**config.mk**
```make
export PLATFORM = ihp-sg13g2
export DESIGN_NAME = param_loader_flat
export DESIGN_NICKNAME = d
export VERILOG_FILES = /design/src/rtl/param_loader_if.sv /design/src/rtl/param_loader.sv /design/src/flat_wrapper.sv
export SDC_FILE = /design/constraint.sdc
export NUM_CORES = 1
export LEC_CHECK = 0
export BUFFER_PORTS_ARGS = -buffer_cell sg13g2_buf_2
export CAP_MARGIN = 5
export CORE_MARGIN = 20
export CORE_UTILIZATION = 51
export CTS_CLUSTER_SIZE = 6
export DETAILED_ROUTE_END_ITERATION = 7
export PLACE_DENSITY = 0.81
export SLEW_MARGIN = 20
export SYNTH_ARGS = -nofsm -noshare
export SYNTH_HDL_FRONTEND = slang
export SYNTH_SLANG_ARGS = --single-unit
```
**constraint.sdc**
```tcl
create_clock -name clk -period 7.2 [get_ports clk]
set_input_delay 2.16 -clock clk [delete_from_list [all_inputs] [get_ports clk]]
set_output_delay 2.16 -clock clk [all_outputs]
set_load 0.02 [all_outputs]
```
**src/rtl/param_loader_if.sv**
```systemverilog
// -----------------------------------------------------------------------------
// param_loader_if
//
// Byte-stream link from the UART receiver into the parameter loader.
//
// Handshake: the producer presents a byte on rx_data and holds rx_valid high
// for exactly one clk cycle per byte. There is no ready/backpressure. The
// consumer takes the byte on the clk edge where rx_valid is 1. rx_data is
// meaningless while rx_valid is 0.
//
// Signals:
//   rx_data   8  received byte
//   rx_valid  1  one-cycle strobe per received byte
//
// Modports:
//   master  byte producer (UART receiver / testbench driver)
//   slave   byte consumer (param_loader)
// -----------------------------------------------------------------------------
interface param_loader_if;
    logic [7:0] rx_data;
    logic       rx_valid;

    modport master (
        output rx_data,
        output rx_valid
    );

    modport slave (
        input rx_data,
        input rx_valid
    );
endinterface

```
**src/rtl/param_loader.sv**
```systemverilog
// -----------------------------------------------------------------------------
// param_loader
//
// Command-frame decoder and parameter register file for the pulse generator.
// It assembles checksummed 7-byte frames (SYNC, ADDR, D3, D2, D1, D0, CHK)
// from the UART byte stream. Each good frame writes exactly one timing
// register. The frame's CHK byte must equal the XOR of ADDR..D0.
//
// Parameters:
//   TIMEOUT_CYCLES  inter-byte gap (clk cycles) that aborts a partial frame
//   SYNC_BYTE       frame start marker
//
// Ports:
//   clk        in   system clock (12 MHz)
//   reset      in   asynchronous, active-high reset
//   rx         slave modport of param_loader_if (rx_data / rx_valid)
//   per        out  8   pulse period                  (addr 0x01)
//   p1wid      out  16  first pulse width             (addr 0x02)
//   del        out  16  inter-pulse delay             (addr 0x03)
//   p2wid      out  16  second pulse width            (addr 0x04)
//   nut_d      out  32  nutation delay                (addr 0x05)
//   nut_w      out  32  nutation width                (addr 0x06)
//   pu/nut/bl  out  1   pump / nutation / block flags (addr 0x07, D0[2:0])
//   cp         out  8   CPMG pulse count              (addr 0x08)
//   p_bl       out  8   pulse-block count             (addr 0x09)
//   p_bl_off   out  16  pulse-block off time          (addr 0x0A)
//   rxd        out  1   one-cycle strobe: a register was written
//   err        out  1   one-cycle strobe: a frame was rejected or timed out
//   state_dbg  out  2   current decoder state (HUNT=0, ADDR=1, DATA=2, CHK=3)
//
// All outputs are registered. The register write and rxd appear on the same
// edge that samples a good CHK byte.
// -----------------------------------------------------------------------------
module param_loader #(
    parameter int         TIMEOUT_CYCLES = 120000,
    parameter logic [7:0] SYNC_BYTE      = 8'hA5
) (
    input  logic          clk,
    input  logic          reset,
    param_loader_if.slave rx,

    output logic [7:0]    per,
    output logic [15:0]   p1wid,
    output logic [15:0]   del,
    output logic [15:0]   p2wid,
    output logic [31:0]   nut_d,
    output logic [31:0]   nut_w,
    output logic          pu,
    output logic          nut,
    output logic          bl,
    output logic [7:0]    cp,
    output logic [7:0]    p_bl,
    output logic [15:0]   p_bl_off,
    output logic          rxd,
    output logic          err,
    output logic [1:0]    state_dbg
);

    // Timer only has to hold values up to TIMEOUT_CYCLES-1.
    localparam int TW = (TIMEOUT_CYCLES > 2) ? $clog2(TIMEOUT_CYCLES) : 1;
    localparam logic [TW-1:0] TIMER_LAST = TW'(TIMEOUT_CYCLES - 1);

    typedef enum logic [1:0] {
        S_HUNT = 2'd0,
        S_ADDR = 2'd1,
        S_DATA = 2'd2,
        S_CHK  = 2'd3
    } state_t;

    state_t        state;
    state_t        next_state;

    logic [7:0]    addr_r;
    logic [31:0]   data_buf;
    logic [7:0]    xor_r;
    logic [1:0]    byte_idx;
    logic [TW-1:0] timer;

    logic          addr_ok;
    logic          commit;
    logic          reject;
    logic          timeout;

    assign state_dbg = state;
    assign addr_ok   = (addr_r >= 8'h01) && (addr_r <= 8'h0A);

    // ------------------------------------------------------------------
    // State register
    // ------------------------------------------------------------------
    always_ff @(posedge clk or posedge reset) begin
        if (reset) begin
            state <= S_HUNT;
        end else begin
            state <= next_state;
        end
    end

    // ------------------------------------------------------------------
    // Next-state and frame decision
    // ------------------------------------------------------------------
    always_comb begin
        next_state = state;
        commit     = 1'b0;
        reject     = 1'b0;
        // A byte arriving in the expiry cycle takes priority: the gap was
        // not exceeded, so the frame continues and no error is raised.
        timeout    = (state != S_HUNT) && !rx.rx_valid && (timer == TIMER_LAST);

        case (state)
            S_HUNT: begin
                if (rx.rx_valid && (rx.rx_data == SYNC_BYTE)) begin
                    next_state = S_ADDR;
                end
            end
            S_ADDR: begin
                if (rx.rx_valid) begin
                    next_state = S_DATA;
                end
            end
            S_DATA: begin
                if (rx.rx_valid && (byte_idx == 2'd3)) begin
                    next_state = S_CHK;
                end
            end
            S_CHK: begin
                if (rx.rx_valid) begin
                    next_state = S_HUNT;
                    if ((rx.rx_data == xor_r) && addr_ok) begin
                        commit = 1'b1;
                    end else begin
                        reject = 1'b1;
                    end
                end
            end
            default: begin
                next_state = S_HUNT;
            end
        endcase

        if (timeout) begin
            next_state = S_HUNT;
        end
    end

    // ------------------------------------------------------------------
    // Inter-byte gap timer: idle in HUNT, restarted by every byte.
    // ------------------------------------------------------------------
    always_ff @(posedge clk or posedge reset) begin
        if (reset) begin
            timer <= '0;
        end else if (rx.rx_valid || (state == S_HUNT) || timeout) begin
            timer <= '0;
        end else begin
            timer <= timer + 1'b1;
        end
    end

    // ------------------------------------------------------------------
    // Frame assembly: address latch, payload shift register, running XOR
    // ------------------------------------------------------------------
    always_ff @(posedge clk or posedge reset) begin
        if (reset) begin
            addr_r   <= '0;
            data_buf <= '0;
            xor_r    <= '0;
            byte_idx <= '0;
        end else if (rx.rx_valid) begin
            case (state)
                S_ADDR: begin
                    addr_r   <= rx.rx_data;
                    xor_r    <= rx.rx_data;
                    byte_idx <= 2'd0;
                end
                S_DATA: begin
                    // D3 arrives first, so shifting left leaves it in the MSB.
                    data_buf <= {data_buf[23:0], rx.rx_data};
                    xor_r    <= xor_r ^ rx.rx_data;
                    byte_idx <= byte_idx + 2'd1;
                end
                default: begin
                end
            endcase
        end
    end

    // ------------------------------------------------------------------
    // Parameter register file and status strobes
    // ------------------------------------------------------------------
    always_ff @(posedge clk or posedge reset) begin
        if (reset) begin
            per      <= 8'd10;
            p1wid    <= 16'd30;
            del      <= 16'd200;
            p2wid    <= 16'd60;
            nut_d    <= '0;
            nut_w    <= '0;
            pu       <= 1'b0;
            nut      <= 1'b0;
            bl       <= 1'b0;
            cp       <= '0;
            p_bl     <= '0;
            p_bl_off <= '0;
            rxd      <= 1'b0;
            err      <= 1'b0;
        end else begin
            rxd <= commit;
            err <= reject || timeout;
            if (commit) begin
                // Payload is truncated to the width of the target register.
                case (addr_r)
                    8'h01: per      <= data_buf[7:0];
                    8'h02: p1wid    <= data_buf[15:0];
                    8'h03: del      <= data_buf[15:0];
                    8'h04: p2wid    <= data_buf[15:0];
                    8'h05: nut_d    <= data_buf;
                    8'h06: nut_w    <= data_buf;
                    8'h07: begin
                        pu  <= data_buf[0];
                        nut <= data_buf[1];
                        bl  <= data_buf[2];
                    end
                    8'h08: cp       <= data_buf[7:0];
                    8'h09: p_bl     <= data_buf[7:0];
                    8'h0A: p_bl_off <= data_buf[15:0];
                    default: begin
                    end
                endcase
            end
        end
    end

endmodule

```
**src/flat_wrapper.sv**
```systemverilog
// flat-port wrapper written by rule: the top's interface ports become plain ports
module param_loader_flat 
#(
    parameter int         TIMEOUT_CYCLES = 120000,
    parameter logic [7:0] SYNC_BYTE      = 8'hA5
)
  (clk, reset, per, p1wid, del, p2wid, nut_d, nut_w, pu, nut, bl, cp, p_bl, p_bl_off, rxd, err, state_dbg, rx_rx_data, rx_rx_valid);
  param_loader_if rx_i ();
  input  logic clk;
  input  logic reset;
  output logic [7:0] per;
  output logic [15:0] p1wid;
  output logic [15:0] del;
  output logic [15:0] p2wid;
  output logic [31:0] nut_d;
  output logic [31:0] nut_w;
  output logic pu;
  output logic nut;
  output logic bl;
  output logic [7:0] cp;
  output logic [7:0] p_bl;
  output logic [15:0] p_bl_off;
  output logic rxd;
  output logic err;
  output logic [1:0] state_dbg;
  input wire logic [$bits(rx_i.rx_data)-1:0] rx_rx_data;
  input wire logic [$bits(rx_i.rx_valid)-1:0] rx_rx_valid;
  assign rx_i.rx_data = rx_rx_data;
  assign rx_i.rx_valid = rx_rx_valid;
  param_loader #(.TIMEOUT_CYCLES(TIMEOUT_CYCLES), .SYNC_BYTE(SYNC_BYTE)) u_core (.clk(clk), .reset(reset), .rx(rx_i), .per(per), .p1wid(p1wid), .del(del), .p2wid(p2wid), .nut_d(nut_d), .nut_w(nut_w), .pu(pu), .nut(nut), .bl(bl), .cp(cp), .p_bl(p_bl), .p_bl_off(p_bl_off), .rxd(rxd), .err(err), .state_dbg(state_dbg));
endmodule
```
---- After elaboration in Yosys (flattened, before gate mapping) ----
Index checks and enable logic that the tools add are counted.
storage, ports and cells
  bits of input ports ..................... 11
  word-level logic and storage cells ...... 88
  register bits ........................... 226
  output and inout bits ................... 159
operators by class
  bitwise gates (word level) .............. 1
  reduce and logical (&&, ||, !) cells .... 27
  $lt $le $gt $ge ......................... 2
  add/subtract/negate cells ............... 2
  equal/unequal tests ..................... 21
  multiplexer cells ....................... 15
operator list
  kind                                                                   number
  8-bit by 3-bit equality test with 1-bit output, second input constant  4
  2-bit AND reduction                                                    13
  8-bit by 4-bit equality test with 1-bit output, second input constant  3
  17-bit by 1-bit adder with 17-bit output, second input constant        1
  17-bit equality test, second input constant                            1
  17-bit two-way mux                                                     1
  8-bit by 2-bit equality test with 1-bit output, second input constant  2
  8-bit one-hot mux with 2 select lines                                  1
  2-bit two-way mux                                                      5
  8-bit by 1-bit equality test with 1-bit output, second input constant  1
  8-bit equality test                                                    1
  8-bit equality test, second input constant                             1
  8-bit by 1-bit >= comparator with 1-bit output, second input constant  1
  8-bit by 4-bit <= comparator with 1-bit output, second input constant  1
  2-bit one-hot mux with 4 select lines                                  1
  8-bit bitwise XOR                                                      1
  2-bit equality test, second input constant                             3
  1-bit logical AND                                                      6
  1-bit two-way mux                                                      6
  3-bit by 1-bit != test with 1-bit output, second input constant        2
  3-bit by 2-bit != test with 1-bit output, second input constant        2
  2-bit one-hot mux with 2 select lines                                  1
  4-bit AND reduction                                                    1
  2-bit nonzero test                                                     2
  other kinds (5)                                                        7

---- Longest topological paths before layout ----
Gate-level depths: netlist of run 1.
  depth in word-level cells ............... 7
  mapped depth ............................ 9
  mapped depth without buffers ............ 5

---- Worst setup path before layout of run 1 ----
OpenSTA, ideal clock, no wires.
  kind .................................... input-to-reg
  start ................................... input rx_rx_data[2]
  end ..................................... register u_core.nut_d[0]
  stages on the path ...................... 8
  arrival time ............................ 3,342 ps
  path buffers ............................ 3
  setup slack ............................. 3,736 ps
  required time ........................... 7,078 ps
  library setup time ...................... 122 ps
  path through ............................ buf_2 > xor2_1 > nor4_2 > nand4_1 > buf_4 > nor3_2 > buf_8 > mux2_1
on the way
  cells in the longest elaborated chain, start to end .. 6
ends and longest elaborated chain
  element                        RTL line             source
  from (decl)                    flat_wrapper.sv:26   input wire logic [$bits(rx_i.rx_data)-1:0] rx_rx_data;
  8-bit equality test            param_loader.sv:128  if ((rx.rx_data == xor_r) && addr_ok) begin
  1-bit logical AND              param_loader.sv:128
  1-bit two-way mux              param_loader.sv:128
  1-bit two-way mux              param_loader.sv:126  if (rx.rx_valid) begin
  1-bit two-way mux              param_loader.sv:109  case (state)
  2-bit AND reduction (no line)  -
  to (signal assigned)           param_loader.sv:215  8'h05: nut_d <= data_buf;
  to (decl)                      param_loader.sv:46   output logic [31:0] nut_d,
Every way passes these cells.
A chain may end at the register's enable or synchronous reset.

---- Final worst setup path of run 1 ----
  start ................................... input rx_rx_data[0]
  end ..................................... register u_core.cp[4]
on the way
  cells in the longest elaborated chain, start to end .. 6
ends and longest elaborated chain
  element                        RTL line             source
  8-bit equality test            param_loader.sv:128
  1-bit logical AND              param_loader.sv:128
  1-bit two-way mux              param_loader.sv:128
  1-bit two-way mux              param_loader.sv:126
  1-bit two-way mux              param_loader.sv:109
  2-bit AND reduction (no line)  -
  to (signal assigned)           param_loader.sv:222  8'h08: cp <= data_buf[7:0];
  to (decl)                      param_loader.sv:51   output logic [7:0] cp,
Every way passes these cells.

==> results of run 1 <==
-- synth_stat cells, types with 2 or more instances --
cell	instances	area [um2]
nor2_1	23	167
nor4_2	2	43.5
inv_1	29	158
dfrbpq_1	226	11100
nor4_1	5	54.4
xor2_1	17	247
nor3_2	2	32.7
nand2_1	28	203
buf_1	38	276
nand4_1	12	131
xnor2_1	6	87.1
a21o_1	2	25.4
and4_1	5	72.6
o21ai_1	28	254
mux2_1	189	3430
buf_8	7	165
nand3_1	6	54.4
and2_1	10	90.7
nand2b_1	15	136
nor3_1	10	90.7
or4_1	2	29.0
buf_4	5	72.6
buf_2	14	127
a21oi_1	18	163
or2_1	3	27.2
-- area by class of cell --
| class | count | area, um2 | share of cell area [%] |
|---|---|---|---|
| multi-input combinational | 388 | 5400 | 26.0 |
| clock inverter | 1 | 7.26 | 0.0349 |
| clock buffer | 49 | 2030 | 9.75 |
| sequential | 226 | 11100 | 53.3 |
| timing repair buffer | 251 | 2130 | 10.2 |
| inverter | 29 | 158 | 0.759 |
-- sequential cells by signal, indices dropped and copies added, names as in the netlist, 2 cells and up --
register and count:
u_core.nut_w 32, u_core.state_dbg 2, u_core.p_bl_off 16, u_core.nut_d 32
u_core.data_buf 32, u_core.p_bl 8, u_core.del 16, u_core.per 8
u_core.p1wid 16, u_core.byte_idx 2, u_core.addr_r 8, u_core.xor_r 8
u_core.p2wid 16, u_core.timer 17, u_core.cp 8
-- layer usage --
metal   up-vias  GRT usage (%)
Metal5        -              0
Metal4        0          0.182
Metal2     2720           21.2
Metal3      108           14.1
Metal1     3084              -
-- how the worst max path moves through the flow --
stage,to,slack (ns),cells after the start
2_1_floorplan,u_core.addr_r[0],1.01,1
3_3_place_gp,u_core.p2wid[7],2.98,8
3_5_place_dp,u_core.p2wid[6],2.97,8
4_1_cts,u_core.p2wid[6],3.30,8
5_1_grt,u_core.p2wid[6],3.15,8
6_report,u_core.cp[4],3.27,6
-- power groups by stage --
stage / sequential [mW] / combinational (mW) / clock (mW)
2_1_floorplan: 1.97 / 0.285 / 0
3_3_place_gp: 2.04 / 0.318 / 0
3_5_place_dp: 2.04 / 0.327 / 0
4_1_cts: 2.03 / 0.332 / 1.29
5_1_grt: 2.05 / 0.368 / 1.34
6_report: 2.03 / 0.331 / 1.29
-- stage by stage --
stage	cells	power, mW	hold WS (ns)
5_1_grt	944	3.76	0.318
6_report	944	3.64	0.312
3_3_place_gp	894	2.36	0.305
3_5_place_dp	894	2.37	0.304
2_1_floorplan	707	2.26	0.281
4_1_cts	944	3.66	0.315
-- worst reg2reg max path: cells and delay by family (launching register included) --
| family | cells | stage delay, ns |
|---|---|---|
| AOI/OAI and AO/OA | 2 | 0.33 |
| and+or+nand+nor | 2 | 1.17 |
| muxes | 1 | 0.34 |
| DFF | 1 | 0.25 |
-- cells by family (layout without fill, tap and decap cells) --
family,after synthesis,in the layout
muxes,189,189
buffers and inverters,93,330
and+or+nand+nor,126,126
AOI/OAI and AO/OA,50,50
xor gates and xnor gates,23,23
DFF,226,226
==> results.md, run 1 <==
- Drt drc: 0
- Routed wl Metal3: 15000 um
- Post-detail-place hpwl: 24700 um
- Metal2 WL: 17600 um
- RePlAce Congestion: 0.572
- Post-Synthesis Cells: 707
- RSZ-0062 raised after global routing: false
- Max Clk Rate: 254 MHz
- TritonCTS Buffers: 47
- DR vias: 5912
- Hold buffer count at CTS: 0
- Final TNS setup: 0 ns
- # fillers: 1459
- Int Pwr: 2.94 mW
- Most common cell after layout, fill and taps aside: dfrbpq_1
- Comb pwr share: 9.1%
- Final nets: 954
- Share of cells above drive strength 1: 23.6%
- Critical path's top delay family: simple AND/OR/NAND/NOR gates
- Post-DRT Antenna Nets: 0
- Power Density: 175 mW/mm2
- Drt via density: 6.26
- Register share of total power: 55.6%
- Final hold vios: 0
- CP Launch Point: rx_rx_data[0]
- HP Start: u_core.nut_w[1]
- Clock power frac: 35.3%
- Slowest CP cell: nor4_1
- Hold endpoint: u_core.nut_w[1]
- CP max FO: 8
- Post-detailed-routing wire length: 33300 um
- Pleak: 911 nW
- # IOs: 170
- Netlist cell types: 30
- Core Rows: 47
- WL/cell: 35.3 um
- Final min period: 3.93 ns
- Most frequent cells in the layout: dfrbpq_1 (226), mux2_1 (189), buf_2 (169)
- Mux contribution to synthesized area: 19.9%
- Post-Route Skew: 0.00832 ns
- Worst-Margin Slew: 1.09 ns
- Final setup viols: 0
- Die area: 0.0502 mm2
- Hold crit path type: reg2reg
- Fin crit share: 54.6%
- Post_cts resized: 0
- Area delta synth->final: 20.4%
- P_sw: 0.707 mW
- Post-synthesis xor/xnor area fraction: 1.93%
- Die H: 224 um
- Clock latency on the worst-skew pair: 0.30 ns
- CP Capture Type: register
- Clock Root Buffer: buf_8
- Die W: 224 um
- Top_reg_cell synth: dfrbpq_1
- DP Worst Slack: 2.97 ns
- Run status: finished, final reports clean
- Postcts setup bufs: 0
- H-tree depth: 3
- Vias in the first global route: 6213
- Final instance area: 0.0208 mm2
- PortBufs: 169
- Largest net degree at the start of global routing: 9
- Metal4 WL: 777 um
- Cell area after placement: 0.0188 mm2
- Antenna cell count: 0
- Register area share after synthesis: 64.1%
- Buffers and inverters on the worst path: 1
- Top sig layer: Metal4
- Initial DRC count: 351
- TAP cells: 0
- Critical R2R Launch: u_core.addr_r[1]
- GRT Util Overall: 8.67%
- Crit path arrival time: 4.10 ns
- Sw Ratio: 19.4%
- Starting Density: 52.9%
- Fin. max-slew vios: 0
- Max Cap Violations: 0
- Post-route setup slack: 3.27 ns
- Mapped Nets: 718
- TritonRoute pass-1 iters: 4
- Initial antenna violation count: 0
- Max-fanout violation count: 0
- Compound-gate portion of the synthesized area: 2.71%
- #FFs+latches synth: 226
- R2R Setup Slk: 4.99 ns
- Synthesized area: 0.0173 mm2
- Simple-gate share of the synthesized area: 6.76%
- Slew margin rel.: 56.4%
- Crit Path Class: in2reg
- Core Box Area: 0.0327 mm2
- Dominant combinational cell family by area after synthesis: multiplexers
- Clock-pin slew on the worst setup and hold paths: 0.02 ns
- Worst-path cell chain: buf_2, xor2_1, nor4_2, nand4_1, nor4_1, mux2_1
- Slowest stage delay, CP: 0.91 ns
- VDD IR-drop max: 1.70 mV
- Warnings, synthesis: 1
- Worst reg-to-reg path cell count: 5
- Hold Path Depth: 1
- CTS Sinks: 226
- Syn_area_per_cell: 24.4 um2
- CTS tree: built
- Fin util: 63.7%
- Reg2reg end: u_core.cp[4]
- Worst setup SP type: primary input
- Worst endpoint required time: 7.37 ns
- First-pass GRT wire length: 49300 um
- Clk buf depth: 3
- Gr ovfl total: 0
No activity file was read; power rests on OpenSTA's default activity.
==> run 2, diff against run 1 <==
ABC_AREA = 1   (was unset)
clock period = 3.7 ns   (was 7.2 ns; I/O delays follow)
==> results.md, run 2 <==
- Reg2reg end: u_core.nut_d[18]
- Post_cts resized: 0 (unchanged)
- Post-Synthesis Cells: 889 (+26%)
- Post-synth top cells: dfrbpq_1 (226), nand2_1 (211), o21ai_1 (195), inv_1 (77), buf_1 (48)
- Most common cell after layout, fill and taps aside: dfrbpq_1
- Vias in the first global route: 7131 (+15%)
- Most frequent cells in the layout: dfrbpq_1 (226), nand2_1 (211), o21ai_1 (195)
- H-tree depth: 3 (unchanged)
- Synth top area cells: dfrbpq_1 (67%), o21ai_1 (11%), nand2_1 (9.3%)
- Max Cap Violations: 0 (unchanged)
- Mapped Nets: 900 (+25%)
- Post-detail-place hpwl: 26300 um (+6.3%)
- CP Capture Type: register
- R2R Setup Slk: 1.70 ns (-3.29 ns)
- Fin util: 65.5% (+1.8 points)
- Max-fanout violation count: 0 (unchanged)
- Core Rows: 46 (-2.1%)
- Share of cells above drive strength 1: 19.5% (-4.1 points)
- GRT Util Overall: 9.38% (+0.70 points)
- Postcts setup bufs: 0 (unchanged)
- Fin. max-slew vios: 0 (unchanged)
- Core Box Area: 0.0311 mm2 (-4.7%)
- First-pass GRT wire length: 52100 um (+5.6%)
- RePlAce Congestion: 0.547 (-4.4%)
- Worst-Margin Slew: 0.375 ns (-0.719 ns)
- Routed wl Metal3: 14800 um (-0.97%)
- Hold Path Depth: 2 (+1)
- Drt via density: 6.06 (-3.3%)
- Antenna cell count: 0 (unchanged)
- Initial DRC count: 338 (-3.7%)
- Hold endpoint: u_core.nut_w[28]
- Top_reg_cell synth: dfrbpq_1
- CTS tree: built
- Metal2 WL: 18900 um (+7.5%)
- Pleak: 826 nW (-9.3%)
- Final setup viols: 0 (unchanged)
- Most frequent cell after synthesis: dfrbpq_1
- TAP cells: 0 (unchanged)
- Biggest regs: u_core.data_buf (32), u_core.nut_d (32), u_core.nut_w (32)
- Area delta synth->final: 24.1%
- Warnings, synthesis: 1 (unchanged)
- Hold buffer count at CTS: 0 (unchanged)
- Clock-pin slew on the worst setup and hold paths: 0.02 ns (about the same)
- Clk buf depth: 3 (unchanged)
- VDD IR-drop max: 7.50 mV (+340%)
- Die H: 219 um (-2.0%)
- Top cell type's share of synthesized area: 67.4% (+3.3 points)
- WL/cell: 29.7 um (-16%)
- Metal4 WL: 780 um (+0.39%)
- CP max FO: 8 (unchanged)
- Run status: finished, final reports clean
- Critical R2R Launch: u_core.addr_r[0]
- Worst reg-to-reg path cell count: 10 (+5)
- Fin cells: 1162 (+23%)
- Die W: 219 um (-2.0%)
- Syn_area_per_cell: 18.5 um2 (-24%)
- # IOs: 170 (unchanged)
- Final nets: 1172 (+23%)
- Clock latency on the worst-skew pair: 0.30 ns (about the same)
- Largest net degree at the start of global routing: 9 (unchanged)
- # fillers: 1450 (-0.62%)
- Worst setup SP type: primary input
- Slew margin rel.: 85.1% (+29 points)
- Max Clk Rate: 384 MHz
- Crit Path Class: in2reg
- Fin crit share: 70.4%
- Post-detailed-routing wire length: 34500 um (+3.5%)
- Gr ovfl total: 0 (unchanged)
- Crit path arrival time: 2.77 ns (-1.33 ns)
- Post-DRT Antenna Nets: 0 (unchanged)
- Final min period: 2.60 ns
- PortBufs: 169 (unchanged)
- Power Density: 343 mW/mm2 (+96%)
- #FFs+latches synth: 226 (unchanged)
- CTS Sinks: 226 (unchanged)
- RSZ-0062 raised after global routing: false
- Hold crit path type: reg2reg
- Final hold vios: 0 (unchanged)
- TritonCTS Buffers: 47 (unchanged)
- DR vias: 7037 (+19%)
- HP Start: u_core.nut_w[28]
- Hold Worst Slack: 0.286 ns (-0.0267 ns)
- Yosys top cell by area: dfrbpq_1
- Synthesized area: 0.0164 mm2 (-4.9%)
- Initial antenna violation count: 0 (unchanged)
- Dpl cells: 1112 (+24%)
- Worst endpoint required time: 3.87 ns (-3.50 ns)
- Die area: 0.0481 mm2 (-4.0%)
- Register area share after synthesis: 67.4% (+3.3 points)
- Post-Route Skew: 0.00773 ns (-0.000588 ns)
- Final TNS setup: 0 ns (unchanged)
- Starting Density: 52.7% (-0.13 points)
- Netlist cell types: 24 (-20%)
- Clock Root Buffer: buf_8
- Drt drc: 0 (unchanged)
- TritonRoute pass-1 iters: 4 (unchanged)
-- run 2: cell types whose count changed after synthesis, moves of 10 or more --
| cell | before | now |
|---|---|---|
| mux2_1 | 189 | 0 |
| buf_1 | 38 | 48 |
| xor2_1 | 17 | 7 |
| buf_2 | 14 | 1 |
| nor2_1 | 23 | 42 |
| inv_1 | 29 | 77 |
| o21ai_1 | 28 | 195 |
| nand2b_1 | 15 | 2 |
| nand2_1 | 28 | 211 |
-- run 2: where the power goes --
group	internal (mW)	total, mW	switching, mW
clock	1.74	2.51	0.769
sequential	3.68	3.80	0.116
combinational	0.186	0.689	0.503
total	5.61	7.00	1.39
-- run 2: worst max path at each step --
stage | cells past startpoint | endpoint | start | slack, ns
final | 11 | u_core.nut_d[18] | rx_rx_data[2] | 1.10
after global placement | 10 | u_core.nut_d[11] | rx_rx_data[2] | 0.87
after global routing | 11 | u_core.nut_d[18] | rx_rx_data[2] | 0.94
after CTS | 11 | u_core.nut_d[18] | rx_rx_data[2] | 1.12
after detailed placement | 11 | u_core.nut_d[12] | rx_rx_data[2] | 0.81
after floorplan | 1 | u_core.addr_r[0] | reset | 0.44
-- run 2: metrics by stage --
stage | area [um2] | power [mW] | worst slack (ns)
after detailed placement | 18300 | 4.51 | 0.810
after floorplan | 16400 | 4.24 | 0.444
after global routing | 20400 | 7.20 | 0.940
after global placement | 18300 | 4.48 | 0.865
after CTS | 20400 | 7.01 | 1.12
final | 20400 | 7.00 | 1.10
-- run 2: logic make-up after synthesis --
| family | count (synthesis) | share of synthesized area (%) |
|---|---|---|
| AOI/OAI and AO/OA | 208 | 11.5 |
| xor gates and xnor gates | 16 | 1.41 |
| and+or+nand+nor | 313 | 14.9 |
| buffers and inverters | 126 | 4.73 |
| DFF | 226 | 67.4 |
-- run 2: metal layers --
metal | vias to the layer above | part of all wire, % | track usage, %
Metal3 | 121 | 43 | 14.5
Metal4 | 0 | 2.3 | 0.165
Metal2 | 3290 | 55 | 23.9
Metal5 | - | 0 | 0
Metal1 | 3626 | - | -
-- run 2: critical path, stage by stage --
cell     delay, ns
buf_2         0.09
xnor2_1       0.10
inv_1         0.05
nor3_1        0.11
nand4_1       0.14
nor2b_1       0.22
nand3_1       0.39
buf_1         0.24
buf_1         0.18
nand2_1       0.08
o21ai_1       0.05
-- run 2: final cells by class --
type	instances	area [um2]	share of cell area, %
Sequential cell	226	11100	54.3
Multi-Input combinational cell	537	4570	22.4
Timing Repair Buffer	272	2280	11.2
Clock buffer	49	2030	9.94
Inverter	77	421	2.07
Clock inverter	1	7.26	0.0356
